===== src/rtl/structure_tensor_gen.sv =====
// Structure-tensor generator: per-sample gradient products (stage 1) summed over a
// sliding WINDOW-sample horizontal window that restarts at each line (stage 2).
module structure_tensor_gen #(
   parameter int GRAD_WIDTH   = 10,
   parameter int TENSOR_WIDTH = 24,
   parameter int WINDOW       = 5
) (
   input  logic                           clk,
   input  logic                           rst,
   input  logic                           en,
   input  logic                           line_start,
   input  logic signed [GRAD_WIDTH-1:0]   gx,
   input  logic signed [GRAD_WIDTH-1:0]   gy,
   input  logic signed [GRAD_WIDTH-1:0]   gt,
   output logic signed [TENSOR_WIDTH-1:0] xx,
   output logic signed [TENSOR_WIDTH-1:0] yy,
   output logic signed [TENSOR_WIDTH-1:0] tt,
   output logic signed [TENSOR_WIDTH-1:0] xy,
   output logic signed [TENSOR_WIDTH-1:0] xt,
   output logic signed [TENSOR_WIDTH-1:0] yt,
   output logic                           tensor_valid
);

   // No handshake: en advances every register at once, one sample per enabled edge,
   // and nothing downstream can stall this block.
   localparam int PW = 2 * GRAD_WIDTH;
   localparam int NC = 6;
   localparam int FW = $clog2(WINDOW + 1);
   localparam logic [FW-1:0] FILL_MAX = FW'(WINDOW);

   logic signed [PW-1:0]           gx_e, gy_e, gt_e;
   logic signed [PW-1:0]           prod [NC];
   logic signed [TENSOR_WIDTH-1:0] s1_p [NC];
   logic                           s1_v;
   logic                           start_d;
   logic signed [TENSOR_WIDTH-1:0] hist [NC][WINDOW];
   logic signed [TENSOR_WIDTH-1:0] sum  [NC];
   logic [FW-1:0]                  fill;
   logic [FW-1:0]                  fill_nxt;

   // Operands widened first so each product is formed at full 2*GRAD_WIDTH precision.
   assign gx_e = {{GRAD_WIDTH{gx[GRAD_WIDTH-1]}}, gx};
   assign gy_e = {{GRAD_WIDTH{gy[GRAD_WIDTH-1]}}, gy};
   assign gt_e = {{GRAD_WIDTH{gt[GRAD_WIDTH-1]}}, gt};

   always_comb begin
      prod[0] = gx_e * gx_e;
      prod[1] = gy_e * gy_e;
      prod[2] = gt_e * gt_e;
      prod[3] = gx_e * gy_e;
      prod[4] = gx_e * gt_e;
      prod[5] = gy_e * gt_e;
   end

   always_ff @(posedge clk or posedge rst) begin
      if (rst) begin
         for (int c = 0; c < NC; c++) s1_p[c] <= '0;
         s1_v    <= 1'b0;
         start_d <= 1'b0;
      end else if (en) begin
         for (int c = 0; c < NC; c++)
            s1_p[c] <= {{(TENSOR_WIDTH-PW){prod[c][PW-1]}}, prod[c]};
         s1_v    <= 1'b1;
         start_d <= line_start;
      end
   end

   always_comb begin
      fill_nxt = fill;
      if (start_d)
         fill_nxt = FW'(1);
      else if (fill != FILL_MAX)
         fill_nxt = fill + FW'(1);
   end

   // The running sum always equals the sum of the history entries, so dropping the
   // oldest entry on each update keeps it exact; clearing history on restart keeps
   // the partial sums of a new line free of the previous line's samples.
   always_ff @(posedge clk or posedge rst) begin
      if (rst) begin
         for (int c = 0; c < NC; c++) begin
            sum[c] <= '0;
            for (int w = 0; w < WINDOW; w++) hist[c][w] <= '0;
         end
         fill         <= '0;
         tensor_valid <= 1'b0;
      end else if (en && s1_v) begin
         for (int c = 0; c < NC; c++) begin
            hist[c][0] <= s1_p[c];
            if (start_d) begin
               sum[c] <= s1_p[c];
               for (int w = 1; w < WINDOW; w++) hist[c][w] <= '0;
            end else begin
               sum[c] <= sum[c] + s1_p[c] - hist[c][WINDOW-1];
               for (int w = 1; w < WINDOW; w++) hist[c][w] <= hist[c][w-1];
            end
         end
         fill         <= fill_nxt;
         tensor_valid <= (fill_nxt == FILL_MAX);
      end
   end

   assign xx = sum[0];
   assign yy = sum[1];
   assign tt = sum[2];
   assign xy = sum[3];
   assign xt = sum[4];
   assign yt = sum[5];

endmodule


===== config.mk =====
export PLATFORM = asap7
export DESIGN_NAME = structure_tensor_gen
export DESIGN_NICKNAME = d
export VERILOG_FILES = /design/src/rtl/structure_tensor_gen.sv
export SDC_FILE = /design/constraint.sdc
export NUM_CORES = 2
export LEC_CHECK = 0
export ABC_AREA = 1
export BUFFER_PORTS_ARGS = -buffer_cell BUFx4_ASAP7_75t_R
export CAP_MARGIN = 20
export CORE_ASPECT_RATIO = 1.5
export CORE_MARGIN = 0.75
export CORE_UTILIZATION = 55
export CORNER = TC
export CTS_BUF_LIST = BUFx8_ASAP7_75t_R
export CTS_CLUSTER_SIZE = 14
export DETAILED_ROUTE_END_ITERATION = 10
export PLACE_DENSITY = 0.84
export RECOVER_POWER = 100
export SYNTH_ARGS = -nofsm -noshare
export SYNTH_HDL_FRONTEND = slang
export SYNTH_SLANG_ARGS = --single-unit

===== constraint.sdc =====
# times in ps, capacitances in fF
create_clock -name clk -period 2490 [get_ports clk]
set_input_delay 249 -clock clk [delete_from_list [all_inputs] [get_ports clk]]
set_output_delay 249 -clock clk [all_outputs]
set_load 1 [all_outputs]

==> out/qor.yml <==
fin_setup_tns_ps: 0
yosysMostFrequentCell: "INVx1"
grt_start_max_net_pins: 173
wl_per_cell_um: 2.33
synth_ff_type: "DFFASRHQNx1"
die_w_um: 35.0
htree_levels: 3
rows: 185
track_usage_pct: 12.7
critPathArrivalTime_ps: 1832
ys_seq_area_share_pct: 34.3
clock_skew_ps: 14.1
crit_type: "input pin to flop"
period_needed_ps: 1737
cts_made_buffers: 92
required_ps: 2585
insertion_delay_ps: 107
rsz0062_at_grt: "no"
drt_iter0_markers: 1706
cts_setup_buffers: 0
via_per_inst: 7.44
fin_cells: 8163
hpwl_um: 14000
cts-resized-gates: 0
worst_slack_ps: 753
syn_area_per_cell_um2: 0.135
clk_pin_slew_ps: 19
globalplace.congestion: 0.603
synth-seq-cells: 838
yosys.area.top_type: "DFFASRHQNx1"
vias: 60700
finalCritPeriodShare_pct: 69.8
ff2ff_setup_slack_ps: 1232
synthToLayoutAreaGrowth_pct: 7.28
synth_commonest_cells: "1,409 x INVx1, 838 x DFFASRHQNx1, 563 x NOR2x1"
place_ws_ps: 1263
antenna_cells: 0
cts.sinks: 838
p_leak_nw: 580
wl_m2_um: 5510
grt_pass1_wl_um: 30100
fp.dieH_um: 51.7
route.detailed.drc: 0
worst_setup_path_end_kind: "flop"
io_buffers: 178
wl_m3_um: 10300
overflow: 0
drive_above_1_share_pct: 21.5
dr.pass1.iters: 5
hp-class: "flop to flop"
ctsLongestPathBuffers: 3
wl_m4_um: 2680
status: "complete, but fails checks"
max_slew_margin_pct: -146
totalWireLength_um: 19000
grt_pass1_vias: 58400
hold_ws_ps: 51.4
start_util_pct: 55.3
failed_checks: "capacitance limit, slew limit"
max-cap-violations: 7
tritoncts: "done"
ys_top_cells_by_area: "DFFASRHQNx1 34%, FAx1 11%, XOR2x2 8.8%"
power_w: 0.00303
fp.coreArea_mm2: 0.00167
crit_path_max_fanout: 133
fmax_ghz: 0.576
dp.cells: 8002
cts-root-buf: "BUFx8"
worst_pin_slew_ps: 787
synth_cell_types: 34
syn_area_um2: 926
die_area_mm2: 0.00181
slew_viol_final: 1600
nNetsFinal: 8173
power_density_mw_per_mm2: 3050
hold_buffers: 0
yosysTopAreaCellShare_pct: 34.3
vdd_ir_drop_max_v: 0.00151
ant_nets: 0
async_flop_share_pct: 100
start_kind: "input pin"
setup_violations: 0
yosysWarnings: 1
hold_viol: 0
ios: 179
synthesis.instances: 6836
==> state kept, by name, summed over array words and instances (netlist names) <==
register / cells
fill: 3
xx: 24
hist: 574
start_d: 1
yt: 24
yy: 24
s1_v: 1
xt: 24
xy: 24
tt: 24
tensor_valid: 1
s1_p: 114
==> metrics by stage <==
stage	area, um^2	util [%]
5_1_grt	993	59.4
3_3_place_gp	972	58.2
6_report	993	59.4
4_1_cts	995	59.5
3_5_place_dp	972	58.2
2_1_floorplan	962	-
==> where the power goes <==
group	leakage (nW)	internal [W]	switching (W)	total [W]
registers	133	0.000467	0.000108	0.000575
logic	419	0.00108	0.00107	0.00216
clock network	28.4	0.000152	0.000143	0.000295
total	580	0.00170	0.00133	0.00303
==> critical path: stages <==
cell    delay [ps]
BUFx2           61
INVx1          201
NOR2x1         132
INVx1          321
BUFx2          168
BUFx2          149
BUFx2          188
NOR2x1          58
OA22x2          43
AO21x1          24
==> kinds of logic (layout without fill, tap and decap cells) <==
logic type / Yosys count / count (layout) / share of synthesized area, %
AO/OA/AOI/OAI: 1538 / 1538 / 19.2
XOR/XNOR: 617 / 617 / 10.7
adder cells (fa/ha/maj): 541 / 541 / 11.7
buffers and inverters: 1758 / 1785 / 9.40
flip-flops: 838 / 838 / 34.3
other: 1 / 838 / 0.00473
AND/OR/NAND/NOR: 1543 / 1543 / 14.8
==> cell type report <==
type / instances / area [um^2]
Clock buffer: 108 / 18.9
Clock inverter: 53 / 3.24
Fill cell: 7924 / 679
Inverter: 1412 / 61.8
Multi-Input combinational cell: 4239 / 521
Sequential cell: 838 / 318
Tap cell: 463 / 13.5
Tie cell: 838 / 36.7
Timing Repair Buffer: 212 / 20.4
==> worst paths after layout <==
check                                          start                     to  cells past startpoint
worst max-delay path                              en      yt[9]$_DFFE_PP0P_                     10
worst min-delay path            hist[48]$_DFFE_PP0P_   hist[24]$_DFFE_PP0P_                      1
worst max register to register      s1_v$_DFFE_PP0P_      yt[9]$_DFFE_PP0P_                      8
worst min register to register  hist[48]$_DFFE_PP0P_   hist[24]$_DFFE_PP0P_                      1
max in group asynchronous                        rst      yt[8]$_DFFE_PP0P_                      5
min in group asynchronous                        rst  hist[582]$_DFFE_PP0P_                      2
==> cells in the final DEF, fill, tap and decap left out, drive strengths merged, types with 3 or more instances in the layout <==
cell          n
AND2        487
AND3         74
AND4          3
AO21        482
AO22        447
AO221        66
AO32         97
AOI21        86
AOI211        5
AOI22        13
AOI221        5
BUF         320
DFFASRHQN   838
FA          506
INV        1464
MAJ          35
NAND2       336
NAND3        11
NOR2        564
NOR3          9
OA21        102
OA211        15
OA22         26
OAI21        84
OAI22       110
OR2          29
OR3          28
TIEHI       838
XNOR2       110
XOR2        507
==> per-layer routing <==
metal	GRT usage [%]	part of all wire (%)
M5	2.58	2.9
M4	3.45	14
M3	28.2	54
M6	0.0103	0.026
M7	0.0792	0.079
M2	27.6	29
Note: power is estimated with default switching activity, not from simulation.
